==> config.mk <==
export PLATFORM = ihp-sg13g2
export DESIGN_NAME = mem_access
export DESIGN_NICKNAME = d
export VERILOG_FILES = /design/src/rtl/mem_access.sv
export SDC_FILE = /design/constraint.sdc
export NUM_CORES = 1
export LEC_CHECK = 0
export BUFFER_PORTS_ARGS = -buffer_cell sg13g2_buf_4
export CAP_MARGIN = 20
export CORE_ASPECT_RATIO = 0.8
export CORE_MARGIN = 30
export CORE_UTILIZATION = 30
export CTS_BUF_LIST = sg13g2_buf_4
export CTS_CLUSTER_DIAMETER = 50
export DETAILED_ROUTE_END_ITERATION = 7
export GPL_ROUTABILITY_DRIVEN = 0
export SLEW_MARGIN = 5
export SYNTH_ARGS = -nofsm -noshare
export SYNTH_HDL_FRONTEND = slang
export SYNTH_SLANG_ARGS = --single-unit
==> constraint.sdc <==
create_clock -name clk -period 1.79 [get_ports clk]
set_clock_uncertainty 0.15 [all_clocks]
set_input_delay 0.358 -clock clk [delete_from_list [all_inputs] [get_ports clk]]
set_output_delay 0.358 -clock clk [all_outputs]
set_load 0.02 [all_outputs]
==> src/rtl/mem_access.sv <==
// mem_access: MEM-stage load/store unit driving a req/ack data bus with byte-lane handling and pipeline stall.
module mem_access #(
  parameter int ACK_TIMEOUT = 15
) (
  input  logic        clk,
  input  logic        rst,
  input  logic [2:0]  mem_op_i,
  input  logic [31:0] mem_addr_i,
  input  logic [31:0] mem_sdata_i,
  input  logic        mem_wreg_en_i,
  input  logic [4:0]  mem_wreg_addr_i,
  input  logic [31:0] mem_wreg_data_i,
  output logic        mem_wreg_en_o,
  output logic [4:0]  mem_wreg_addr_o,
  output logic [31:0] mem_wreg_data_o,
  output logic        mem_stallreq,
  output logic        mem_bus_err_o,
  output logic        dbus_req_o,
  output logic        dbus_we_o,
  output logic [31:0] dbus_addr_o,
  output logic [3:0]  dbus_be_o,
  output logic [31:0] dbus_wdata_o,
  input  logic [31:0] dbus_rdata_i,
  input  logic        dbus_ack_i
);
  typedef enum logic [1:0] {IDLE, BUSY, DONE} state_t;
  state_t state, state_n;
  logic        req, we, tmo;
  logic [31:0] addr, wdata, ldata;
  logic [3:0]  be;
  logic [7:0]  cnt;
  logic        is_lb, is_lw, is_sb, is_sw, is_ld, is_mem, misal, valid, ack, expire;
  logic [7:0]  lane;
  assign is_lb  = mem_op_i == 3'd1;
  assign is_lw  = mem_op_i == 3'd2;
  assign is_sb  = mem_op_i == 3'd3;
  assign is_sw  = mem_op_i == 3'd4;
  assign is_ld  = is_lb | is_lw;
  assign is_mem = is_ld | is_sb | is_sw;
  assign misal  = (is_lw | is_sw) & (|mem_addr_i[1:0]);
  assign valid  = is_mem & ~misal;
  assign ack    = (state == BUSY) & req & dbus_ack_i;
  // ack on the final allowed cycle takes priority over the timeout
  assign expire = (state == BUSY) & ~dbus_ack_i & (cnt == 8'(ACK_TIMEOUT - 1));
  assign lane   = dbus_rdata_i[{mem_addr_i[1:0], 3'b000} +: 8];
  always_comb begin
    state_n = state == IDLE ? (valid ? BUSY : IDLE) :
              state == BUSY ? ((ack | expire) ? DONE : BUSY) : IDLE;
  end
  always_ff @(posedge clk) begin
    if (rst) begin
      state <= IDLE;
      req   <= 1'b0;
      we    <= 1'b0;
      addr  <= '0;
      be    <= '0;
      wdata <= '0;
      cnt   <= '0;
      ldata <= '0;
      tmo   <= 1'b0;
    end else begin
      state <= state_n;
      if (state == IDLE && valid) begin
        req   <= 1'b1;
        we    <= is_sb | is_sw;
        addr  <= {mem_addr_i[31:2], 2'b00};
        be    <= is_sb ? 4'b0001 << mem_addr_i[1:0] : 4'hF;
        wdata <= is_sb ? {4{mem_sdata_i[7:0]}} : is_sw ? mem_sdata_i : '0;
        cnt   <= '0;
        tmo   <= 1'b0;
      end
      if (state == BUSY) begin
        cnt <= cnt + 8'd1;
        tmo <= expire;
        if (ack | expire) req <= 1'b0;
        if (ack) ldata <= is_lb ? {{24{lane[7]}}, lane} : dbus_rdata_i;
      end
    end
  end
  always_comb begin
    mem_wreg_en_o   = ~rst & (state == IDLE ? mem_wreg_en_i & ~is_mem :
                              state == DONE ? mem_wreg_en_i & ~(is_ld & tmo) : 1'b0);
    mem_wreg_addr_o = rst ? '0 : mem_wreg_addr_i;
    mem_wreg_data_o = rst ? '0 : (state == DONE && is_ld) ? ldata : mem_wreg_data_i;
    mem_stallreq    = ~rst & (state == BUSY | (state == IDLE & valid));
    mem_bus_err_o   = ~rst & ((state == IDLE & misal) | (state == DONE & tmo));
    dbus_req_o      = ~rst & req;
    dbus_we_o       = ~rst & we;
    dbus_addr_o     = rst ? '0 : addr;
    dbus_be_o       = rst ? '0 : be;
    dbus_wdata_o    = rst ? '0 : wdata;
  end
endmodule

Yosys cells after proc, flatten, opt, wreduce, memory -nomap -nowiden. Index checks and enable logic that the tools add are counted.

Register bits after elaboration: 111. Bits of input ports: 140. Output and inout port bits: 110. Logic and storage cells: 78.

Add/subtract/negate cells: 1. Eq/ne operators: 7. Shifts and indexed selects: 2. Muxes and demuxes: 23. Bitwise gates (word level): 30. Reduce and logical (&&, ||, !) cells: 6.

Operators by type and width (number): 2-to-1 mux 32 bit (7); indexed part select 32 x 6 -> 8 bit (1); AND 1 bit (17); 2-to-1 mux 8 bit (2); adder 8 x 1 -> 8 bit (second input constant) (1); == test 8 x 4 -> 1 bit (second input constant) (1); 2-to-1 mux 1 bit (8); 2-to-1 mux 4 bit (2); bitwise OR 1 bit (8); == test 3 x 2 -> 1 bit (second input constant) (2); 2-to-1 mux 2 bit (3); 2-to-1 mux 5 bit (1); inverter 1 bit (5); << shifter 1 x 2 -> 4 bit (first input constant) (1); == test 3 x 1 -> 1 bit (second input constant) (1); == test 3 bit (second input constant) (1); == test 2 x 1 -> 1 bit (second input constant) (1); == test 2 bit (second input constant) (1); logical AND 1 bit (2); logical NOT 2 bit (1); AND reduction 2 bit (1); nonzero test 2 bit (1); OR reduction 2 bit (1).

Logic depth before layout (Yosys ltp). Gate-level depths: netlist (run 1).

Depth after elaboration: 9. Mapped depth: 9. Depth with buffers taken out: 5.

Worst setup path after synthesis (run 1). OpenSTA, ideal clock, no wires.

Path kind: input to output. Start point: input port mem_op_i[1]. End point: output port mem_wreg_data_o[10]. Data arrival time: 1172 ps. Data required time: 1282 ps. Path slack: 110 ps. Stages on the path: 8. Path buffers: 3. Cell sequence: buf_8 -> xnor2_1 -> nor3_1 -> and2_1 -> buf_4 -> buf_8 -> nand2_1 -> a21oi_1.

Word-level cells in the longest chain between the ends: 5. Elaborated cells on any way between the ends: 6. Classes of those cells: 2 x eq/ne; 2 x mux; 1 x bitwise; 1 x reduce/logical.

Ends and longest elaborated chain: start, declared (line 7) `input logic [2:0] mem_op_i,`; == test 3 x 1 -> 1 bit or == test 3 x 2 -> 1 bit (tied branches) (line 34, 35); bitwise OR 1 bit (*) (line 38) `assign is_ld = is_lb | is_lw;`; logical AND 1 bit (*) (line 84) `mem_wreg_data_o = rst ? '0 : (state == DONE && is_ld) ? ldata : mem_wreg_data_i;`; 2-to-1 mux 32 bit (*) (2 in series) (line 84); end, declared (line 15) `output logic [31:0] mem_wreg_data_o,`.

Every way passes the cells marked *; elsewhere a longest branch is shown, timed or not.

Worst setup path in the final report (run 1).
Start point: register state[0]. End point: output port mem_wreg_data_o[20].

Word-level cells in the longest chain between the ends: 4.

Ends and longest elaborated chain: start, declared (line 27) `state_t state, state_n;`; start signal, assigned (line 62) `state <= state_n;`; == test 2 bit (line 84); logical AND 1 bit (line 84); 2-to-1 mux 32 bit (2 in series) (line 84).

No other way between the ends.

==> impl_metrics.py, run 1 <==
metrics = {
    "cts": {
        "root_buffer": "buf_4",
        "hold_buffers": 0,
        "cts_buffers": 17,
        "cts_tree": "built",
        "insertion_delay_ns": 0.31,
        "clkSinkCount": 111,
        "h-tree-depth": 4,
        "clk_pin_slew_ns": 0.06,
        "clk_path_buf_depth": 2,
    },
    "timing": {
        "fin_crit_ns": 1.76,
        "fin_ws_ns": 0.0311,
        "tns_ns": 0,
        "fmax_mhz": 569,
        "hold_violations": 0,
        "drv_fanout": 1,
        "setup_viol": 0,
        "rsz0062_at_grt": "true",
        "slew_headroom_pct": 86.0,
        "fin_crit_sh_pct": 98.3,
        "finalMaxSlewViolations": 0,
        "tightestPinTransition_ns": 0.351,
    },
    "worst_hold_path": {
        "holdPathStages": 3,
        "hp-class": "in2reg",
    },
    "floorplan": {
        "dieArea_um2": 67800,
        "core_um2": 39700,
        "ios": 250,
        "die_x_um": 284,
        "nWellTaps": 0,
        "num_rows": 47,
        "die_y_um": 239,
        "start_util_pct": 30.3,
    },
    "critical_path": {
        "rrSetupSlack_ns": 0.30,
        "cpMostUsedCell": "buf_8",
        "cp.arrival_ns": 1.25,
        "cp_slowest_cell": "dfrbpq_2",
        "worstSetupPathType": "reg2out",
        "start_kind": "register",
        "cp_cell_sequence": "nor3_2 > and2_2 > buf_8 > buf_1 > nand2_1 > a21oi_2 > buf_8",
        "cp-end-kind": "output pin",
        "reg2reg_depth": 7,
        "setup.worst_path.start": "state[0]",
        "crit_path_end": "mem_wreg_data_o[20]",
        "reg2reg_from": "state[0]",
        "crit_path_max_fanout": 7,
        "worstReg2RegEnd": "ldata[10]",
        "critPathRequiredTime_ns": 1.28,
        "slowest_delay_ns": 0.23,
    },
    "global_route": {
        "grt_pass1_wl_um": 51900,
        "antenna_found_initial": 0,
        "grt_use_total_pct": 6.83,
        "grt_max_degree": 17,
        "grt_pass1_vias": 6820,
        "overflow": 0,
    },
    "cells_and_area": {
        "diodes": 0,
        "layout-drive-gt1-share_pct": 35.8,
        "final_cell_area_um2": 17600,
        "layout.nets": 1339,
        "area_growth_pct": 46.9,
    },
    "yosys": {
        "ys.warnings.count": 1,
        "ys_top_cells_by_count": "nand2_1, a21oi_1, dfrbpq_1, nor2b_1, o21ai_1",
        "ys_seq_area_share_pct": 45.3,
        "syn_area_per_cell_um2": 15.6,
        "dominantRegCellSynth": "dfrbpq_1",
        "syn_area_um2": 12000,
        "yosysMostFrequentCell": "nand2_1",
        "synthCells": 769,
        "yosysTopAreaCellShare_pct": 45.3,
        "synth_seq_cells": 111,
        "synth.top_cells.by_area": "dfrbpq_1, a21oi_1, nand2_1",
        "synth_top_cell_by_area": "dfrbpq_1",
        "synth_cell_type_count": 37,
    },
    "status": {
        "outcome": "finished with violations",
        "violations": "max-fanout violations",
    },
    "detailed_routing": {
        "via_count": 6464,
        "drt_wl_total_um": 36500,
        "dr.first_iter.drc_count": 295,
        "vias_per_cell": 5.40,
        "drc": 0,
        "detail_route.first_pass.iterations": 4,
        "ant_nets": 0,
        "routedWlPerCell_um": 30.5,
    },
    "run": {
        "cap_violations": 0,
    },
    "power_and_ir_drop": {
        "p_leak_uw": 1.50,
        "irDropWorstVdd_mv": 7.15,
        "power_density_nw_per_um2": 297,
    },
    "place": {
        "place.port_buffers": 247,
        "dp_slack_ns": 0.00447,
        "dpl.hpwl_um": 30800,
        "place_area_um2": 16500,
    },
}
[critical path: cells and delay by family, from the launching register on]
| kind | cells | cell delay (ns) |
|---|---|---|
| AND/OR/NAND/NOR | 3 | 0.34 |
| buffers and inverters | 3 | 0.28 |
| flip-flops | 1 | 0.23 |
| AO/OA/AOI/OAI | 1 | 0.10 |
[metrics by stage]
stage	total power [uW]	utilization, %	hold slack [ns]	instances
2_1_floorplan	3950	-	0.121	880
4_1_cts	5240	42.4	0.0308	1188
5_1_grt	5450	44.5	0.00354	1198
3_5_place_dp	4330	41.7	0.134	1170
3_3_place_gp	4320	41.7	0.130	1169
6_report	5240	44.5	0.0628	1198
[placed cells by master (no fill, tap or decap), types with 23 or more instances in the layout]
cell type / instances
nor3_2: 23
buf_2: 29
nand2_2: 50
a21o_1: 36
nor2_1: 23
a21oi_1: 96
a22oi_1: 34
buf_8: 44
tiehi: 111
nand2_1: 89
a21oi_2: 27
nor2b_1: 87
buf_1: 73
buf_4: 244
o21ai_1: 41
dfrbpq_1: 110
[area by class of cell]
class,count,area [um^2]
clock buffer,17,247
clock inverter,1,5.44
tie,113,820
sequential,111,5440
timing repair buffer,377,5310
inverter,9,49.0
multi-input combinational,570,5760
fill,2414,22000
[worst min-delay path by stage]
stage / slack, ns / start / endpoint
final: 0.06 / mem_addr_i[2] / addr[2]
after global routing: 0.004 / mem_addr_i[8] / addr[8]
after CTS: 0.03 / mem_addr_i[8] / addr[8]
after detailed placement: 0.13 / addr[8] / addr[8]
after global placement: 0.13 / addr[8] / addr[8]
after floorplan: 0.12 / be[1] / be[1]
[cells by family after synthesis]
group | share of synthesized area (%)
and+or+nand+nor | 23.4
AOI/OAI and AO/OA | 19.9
DFF | 45.3
buffers and inverters | 9.33
muxes | 1.53
xor gates and xnor gates | 0.363
other | 0.121
[where the power goes]
part | switching, uW | internal (uW)
clock network | 556 | 350
registers | 30.4 | 3450
logic | 412 | 434
[state kept, by name (all words and copies together), names as in the netlist]
register	flops
req	1
ldata	32
wdata	32
be	4
state	2
tmo	1
we	1
cnt	8
addr	30
[timing repair]
item	in CTS	in global routing
pin swaps	0	40
gates resized for setup	3	121
setup buffers	0	10
endpoints found under the setup margin	26	29
[routing by layer]
| metal | vias to the layer above | wire, um | track usage [%] |
|---|---|---|---|
| Metal3 | 69 | 16500 | 11.5 |
| Metal4 | 2 | 452 | 0.0628 |
| Metal2 | 2951 | 19500 | 16.2 |
| Metal5 | - | 3 | 0 |
| Metal1 | 3442 | - | - |
(Power assumes the default switching activity.)
==> run 2, diff against run 1 <==
==> constraint.sdc (replaced) <==
create_clock -name clk -period 1.79 [get_ports clk]
set_clock_uncertainty 0.15 [all_clocks]
set_input_delay 0.179 -clock clk [delete_from_list [all_inputs] [get_ports clk]]
set_output_delay 0.179 -clock clk [all_outputs]
set_load 0.02 [all_outputs]
==> run 2 against run 1 <==
Net effect: the run still ends with max-fanout violations unresolved; fmax is 5.8% higher; flip-flop and latch count stayed put; highest routed layer is now Metal4; largest cell class is now buffers; worst hold slack worse by 0.030 ns; utilization is 0.85 points higher; critical path type unchanged; cell area is 1.9% higher; worst setup slack better by 0.097 ns; first-iteration DRC count is 4.4% higher.
==> impl_metrics.py, run 2 (same netlist as run 1, synthesis figures left out) <==
metrics = {
    "status": {
        "outcome": "finished with violations",
        "violations": "max-fanout violations",
    },
    "cells_and_area": {
        "final_cells": 1268,
        "layout.nets": 1409,
        "layout_commonest_cell": "buf_4",
        "layout-drive-gt1-share_pct": 24.7,
        "area_growth_pct": 49.7,
        "final_cell_mix": "buf_4, nand2_1, a21oi_1",
        "diodes": 0,
        "largestRegisters": "ldata x32, wdata x32, addr x30",
    },
    "critical_path": {
        "worstSetupPathType": "reg2out",
        "crit_path_max_fanout": 8,
        "cp.arrival_ns": 1.33,
        "cp_slowest_cell": "dfrbpq_2",
        "critPathRequiredTime_ns": 1.46,
        "slowest_delay_ns": 0.22,
        "cp_cell_sequence": "nor3_2 > and2_1 > buf_4 > buf_4 > nand2_1 > a21oi_1 > buf_4",
        "crit_family": "buffers and inverters",
        "cpMostUsedCell": "buf_4",
        "crit_buf_inv": 3,
        "start_kind": "register",
        "cp-end-kind": "output pin",
    },
    "power_and_ir_drop": {
        "sw_frac_of_total_pct": 18.7,
        "seqPwrFrac_pct": 66.0,
        "power_density_nw_per_um2": 294,
        "p_total_uw": 5270,
        "irDropWorstVdd_mv": 4.97,
        "p_int_uw": 4280,
        "combPwrFrac_pct": 17.1,
        "pwr-share-clk_pct": 16.9,
        "p_leak_uw": 1.48,
        "p_sw_uw": 989,
    },
    "floorplan": {
        "die_x_um": 284,
        "num_rows": 47,
        "start_util_pct": 30.3,
        "core_um2": 39700,
        "die_y_um": 239,
        "nWellTaps": 0,
        "dieArea_um2": 67800,
        "ios": 250,
    },
    "cts": {
        "clk_path_buf_depth": 2,
        "clk_pin_slew_ns": 0.05,
        "cts_tree": "built",
        "h-tree-depth": 4,
        "cts_buffers": 17,
        "root_buffer": "buf_4",
        "cts_setup_buffers": 0,
        "insertion_delay_ns": 0.30,
        "clkSinkCount": 111,
    },
    "global_route": {
        "grt_pass1_vias": 7252,
        "grt_pass1_wl_um": 54000,
        "grt_max_degree": 17,
        "grt_use_total_pct": 7.09,
        "antenna_found_initial": 0,
        "overflow": 0,
    },
    "timing": {
        "tightestPinTransition_ns": 0.363,
        "fmax_mhz": 602,
        "fin_ws_ns": 0.128,
        "fin_crit_sh_pct": 92.8,
        "drv_fanout": 1,
        "hold_violations": 0,
        "slew_headroom_pct": 85.5,
        "fin_crit_ns": 1.66,
        "rsz0062_at_grt": "false",
        "setup_viol": 0,
        "finalMaxSlewViolations": 0,
        "tns_ns": 0,
    },
    "detailed_routing": {
        "drc": 0,
        "vias_per_cell": 5.32,
        "drt_wl_total_um": 36800,
        "dr.first_iter.drc_count": 308,
        "detail_route.first_pass.iterations": 5,
        "via_count": 6748,
        "routedWlPerCell_um": 29.0,
        "ant_nets": 0,
    },
    "place": {
        "dp_cells": 1159,
        "dp_slack_ns": 0.182,
        "dpl.hpwl_um": 30200,
        "place.port_buffers": 247,
    },
    "run": {
        "cap_violations": 0,
    },
    "worst_hold_path": {
        "hp-class": "in2reg",
    },
}
[run 2: cell count changes in the layout (fill, tap and decap cells not counted), sizes merged]
| cell | before | now |
|---|---|---|
| buf | 394 | 373 |
| dlygate4sd3 | 0 | 91 |
[run 2: worst reg2reg max path: stages (launching register included)]
cell,delay [ns]
dfrbpq_2,0.22
buf_1,0.10
or2_1,0.13
a21o_2,0.22
buf_8,0.12
buf_1,0.17
nor3_2,0.12
a21o_1,0.08
[run 2: final cells by class]
| class | count | area (um^2) |
|---|---|---|
| fill | 2396 | 21700 |
| clock buffer | 17 | 247 |
| tie | 113 | 820 |
| timing repair buffer | 447 | 5960 |
| clock inverter | 1 | 5.44 |
| multi-input combinational | 570 | 5440 |
| sequential | 111 | 5440 |
| inverter | 9 | 49.0 |
[run 2: path summary, 6_finish.rpt]
path	startpoint	endpoint	slack (ns)	cells past startpoint
setup reg to reg	state[0]	wdata[26]	0.37	7
hold reg to reg	addr[14]	addr[14]	0.15	2
hold / removal	rst	wdata[30]	0.03	3
setup / recovery	state[0]	mem_wreg_data_o[2]	0.13	7
[run 2: timing repair]
item / 4_1_cts / 5_1_grt
endpoints found under the setup margin: 16 / 21
cloned: 0 / 0
hold buffers: 88 / 3
gates resized for setup: 3 / 6
hold endpoints to repair: 88 / 3
[run 2: metal layers]
layer / part of all wire, % / wire length [um] / GRT usage (%)
Metal2: 54 / 19900 / 17.4
Metal3: 44 / 16200 / 11.5
Metal4: 2.0 / 743 / 0.107
Metal5: 0 / 0 / 0
[run 2: power by group through the flow]
stage | Sequential, uW | Clock (uW) | Combinational, uW
after floorplan | 3520 | 0 | 428
after global placement | 3540 | 0 | 754
after detailed placement | 3540 | 0 | 761
after CTS | 3480 | 960 | 893
after global routing | 3480 | 1040 | 980
final | 3480 | 891 | 900
[run 2: through the flow]
stage | util, % | instance area (um^2) | hold WS (ns)
2_1_floorplan | - | 12800 | 0.121
3_3_place_gp | 40.8 | 16200 | 0.133
3_5_place_dp | 40.8 | 16200 | 0.136
4_1_cts | 45.1 | 17900 | 0.000274
5_1_grt | 45.3 | 18000 | 0.00131
6_report | 45.3 | 18000 | 0.0327
==> run 3, diff against run 2 <==
--- a/config.mk
+++ b/config.mk
@@ -7,6 +7,8 @@
 export LEC_CHECK = 0
 export BUFFER_PORTS_ARGS = -buffer_cell sg13g2_buf_4
 export CAP_MARGIN = 20
+export CELL_PAD_IN_SITES_DETAIL_PLACEMENT = 0
+export CELL_PAD_IN_SITES_GLOBAL_PLACEMENT = 1
 export CORE_ASPECT_RATIO = 0.8
 export CORE_MARGIN = 30
 export CORE_UTILIZATION = 30
@@ -14,6 +16,7 @@
 export CTS_CLUSTER_DIAMETER = 50
 export DETAILED_ROUTE_END_ITERATION = 7
 export GPL_ROUTABILITY_DRIVEN = 0
+export PLACE_DENSITY_LB_ADDON = 0.1
 export SLEW_MARGIN = 5
 export SYNTH_ARGS = -nofsm -noshare
 export SYNTH_HDL_FRONTEND = slang
==> run 3 against run 2 <==
Net effect: the flow still finishes with violations (max-fanout violations); register-to-register slack worse by 0.14 ns; largest cell class unchanged; count of clock-buffer cells in the layout unchanged; worst hold slack got worse by 0.014 ns; routed wire length fell by 0.98%; first-iteration DRC count down 14%; critical path type is now in2out; sequential power about the same; final cell count is 0.71% lower; global-route usage shrank 0.096 points; total power down 0.15%.
==> impl_metrics.py, run 3 (same netlist as run 1, synthesis figures left out) <==
metrics = {
    "status": {
        "outcome": "finished with violations",
        "violations": "max-fanout violations",
    },
    "timing": {
        "tns_ns": 0,
        "tightestPinTransition_ns": 0.376,
        "slew_headroom_pct": 85.0,
        "fin_crit_ns": 1.67,
        "fin_crit_sh_pct": 93.4,
        "finalMaxSlewViolations": 0,
        "hold_violations": 0,
        "fmax_mhz": 598,
        "drv_fanout": 1,
        "rsz0062_at_grt": "false",
        "setup_viol": 0,
    },
    "critical_path": {
        "cp_cell_sequence": "dlygate4sd3_1 > buf_4 > buf_1 > buf_2 > buf_1 > a21oi_1 > buf_4",
        "slowest_delay_ns": 0.37,
        "cp.arrival_ns": 1.34,
        "worstReg2RegEnd": "ldata[14]",
        "crit_path_max_fanout": 8,
        "reg2reg_from": "state[0]",
        "start_kind": "input pin",
        "worstSetupPathType": "in2out",
        "reg2reg_depth": 7,
        "rrSetupSlack_ns": 0.23,
        "cp_slowest_cell": "dlygate4sd3_1",
        "setup.worst_path.start": "rst",
        "crit_path_end": "mem_wreg_data_o[3]",
        "critPathRequiredTime_ns": 1.46,
        "cp-end-kind": "output pin",
    },
    "floorplan": {
        "die_y_um": 239,
        "nWellTaps": 0,
        "ios": 250,
        "start_util_pct": 30.3,
        "die_x_um": 284,
        "dieArea_um2": 67800,
        "core_um2": 39700,
        "num_rows": 47,
    },
    "cells_and_area": {
        "diodes": 0,
        "layout_commonest_cell": "buf_4",
        "largestRegisters": "ldata x32, wdata x32, addr x30",
        "final_cell_mix": "buf_4, nand2_1, a21oi_1",
        "fillers": 2479,
        "layout.nets": 1400,
        "layout-drive-gt1-share_pct": 25.7,
        "final_cell_area_um2": 17800,
        "area_growth_pct": 48.6,
    },
    "global_route": {
        "grt_pass1_vias": 7054,
        "grt_pass1_wl_um": 53300,
        "grt_use_total_pct": 7.00,
        "antenna_found_initial": 0,
        "overflow": 0,
        "grt_max_degree": 17,
    },
    "cts": {
        "insertion_delay_ns": 0.31,
        "clkSinkCount": 111,
        "cts_buffers": 17,
        "cts_tree": "built",
        "clk_path_buf_depth": 2,
        "h-tree-depth": 4,
        "root_buffer": "buf_4",
        "clk_pin_slew_ns": 0.05,
    },
    "detailed_routing": {
        "detail_route.first_pass.iterations": 4,
        "routedWlPerCell_um": 29.0,
        "routed.top_layer": "Metal4",
        "dr.first_iter.drc_count": 266,
        "drt_wl_total_um": 36500,
        "wl_metal2_um": 18900,
        "ant_nets": 0,
        "dr_wl_metal3_um": 17200,
        "drc": 0,
        "vias_per_cell": 5.12,
        "wl_metal4_um": 363,
        "via_count": 6443,
    },
    "worst_hold_path": {
        "hp-class": "in2reg",
    },
    "power_and_ir_drop": {
        "power_density_nw_per_um2": 295,
        "irDropWorstVdd_mv": 6.88,
        "p_sw_uw": 992,
        "p_int_uw": 4270,
        "pwr-share-clk_pct": 17.3,
        "sw_frac_of_total_pct": 18.8,
        "p_leak_uw": 1.47,
        "combPwrFrac_pct": 16.7,
        "seqPwrFrac_pct": 66.1,
    },
    "place": {
        "dpl.hpwl_um": 30600,
        "place.port_buffers": 247,
        "place_area_um2": 16200,
    },
    "run": {
        "cap_violations": 0,
    },
}
[run 3: changes by cell type in the layout (fill, tap and decap cells not counted), moves of 2 or more]
cell / before / now
buf_2: 9 / 20
buf_1: 92 / 83
nor2b_1: 87 / 85
nor2b_2: 0 / 2
buf_4: 269 / 265
dlygate4sd3_1: 91 / 84
[run 3: final cells by class]
cell class | instances | area, um^2 | area share [%]
Sequential cell | 111 | 5440 | 30.5
Tie cell | 113 | 820 | 4.60
Inverter | 9 | 49.0 | 0.275
Clock buffer | 17 | 247 | 1.38
Clock inverter | 1 | 5.44 | 0.0305
Multi-Input combinational cell | 570 | 5450 | 30.5
Timing Repair Buffer | 438 | 5830 | 32.7
[run 3: per-layer routing]
metal   GRT usage [%]  up-vias
Metal1              -     3562
Metal2           16.1     2853
Metal3           12.1       28
Metal4          0.170        0
Metal5              0        -
[run 3: metrics by stage]
| step | hold slack, ns | setup WS [ns] | instances | utilization, % | total power [uW] |
|---|---|---|---|---|---|
| 2_1_floorplan | 0.121 | 0.468 | 880 | - | 3950 |
| 3_3_place_gp | 0.132 | 0.173 | 1154 | 40.7 | 4290 |
| 3_5_place_dp | 0.138 | 0.141 | 1154 | 40.7 | 4290 |
| 4_1_cts | 0.00218 | 0.00549 | 1250 | 44.6 | 5310 |
| 5_1_grt | 0.00266 | 0.00889 | 1259 | 45.0 | 5490 |
| 6_report | 0.0182 | 0.119 | 1259 | 45.0 | 5270 |
[run 3: power groups by stage]
stage / clock network (uW) / logic, uW / registers, uW
2_1_floorplan: 0 / 428 / 3520
3_3_place_gp: 0 / 758 / 3540
3_5_place_dp: 0 / 759 / 3540
4_1_cts: 960 / 873 / 3480
5_1_grt: 1050 / 961 / 3480
6_report: 909 / 878 / 3480
[run 3: what timing repair did]
action,4_1_cts,5_1_grt
resized for setup,3,10
endpoints found under the setup margin,27,41
pin swaps,1,1
hold endpoints to repair,79,7
hold buffers,77,7
setup buffers,1,2
[run 3: how the worst min path moves through the flow]
stage / slack [ns] / cells after the start / startpoint / endpoint
floorplan: 0.12 / 2 / be[1] / be[1]
global placement: 0.13 / 2 / addr[15] / addr[15]
global route: 0.003 / 4 / mem_sdata_i[10] / wdata[10]
finish: 0.02 / 3 / dbus_rdata_i[26] / ldata[26]
CTS: 0.002 / 3 / dbus_rdata_i[26] / ldata[26]
detailed placement: 0.14 / 2 / addr[17] / addr[17]
[run 3: worst max-delay path, delay by kind of cell]
family,cells,cell delay (ns)
compound gates,1,0.11
buf+inv,6,1.03
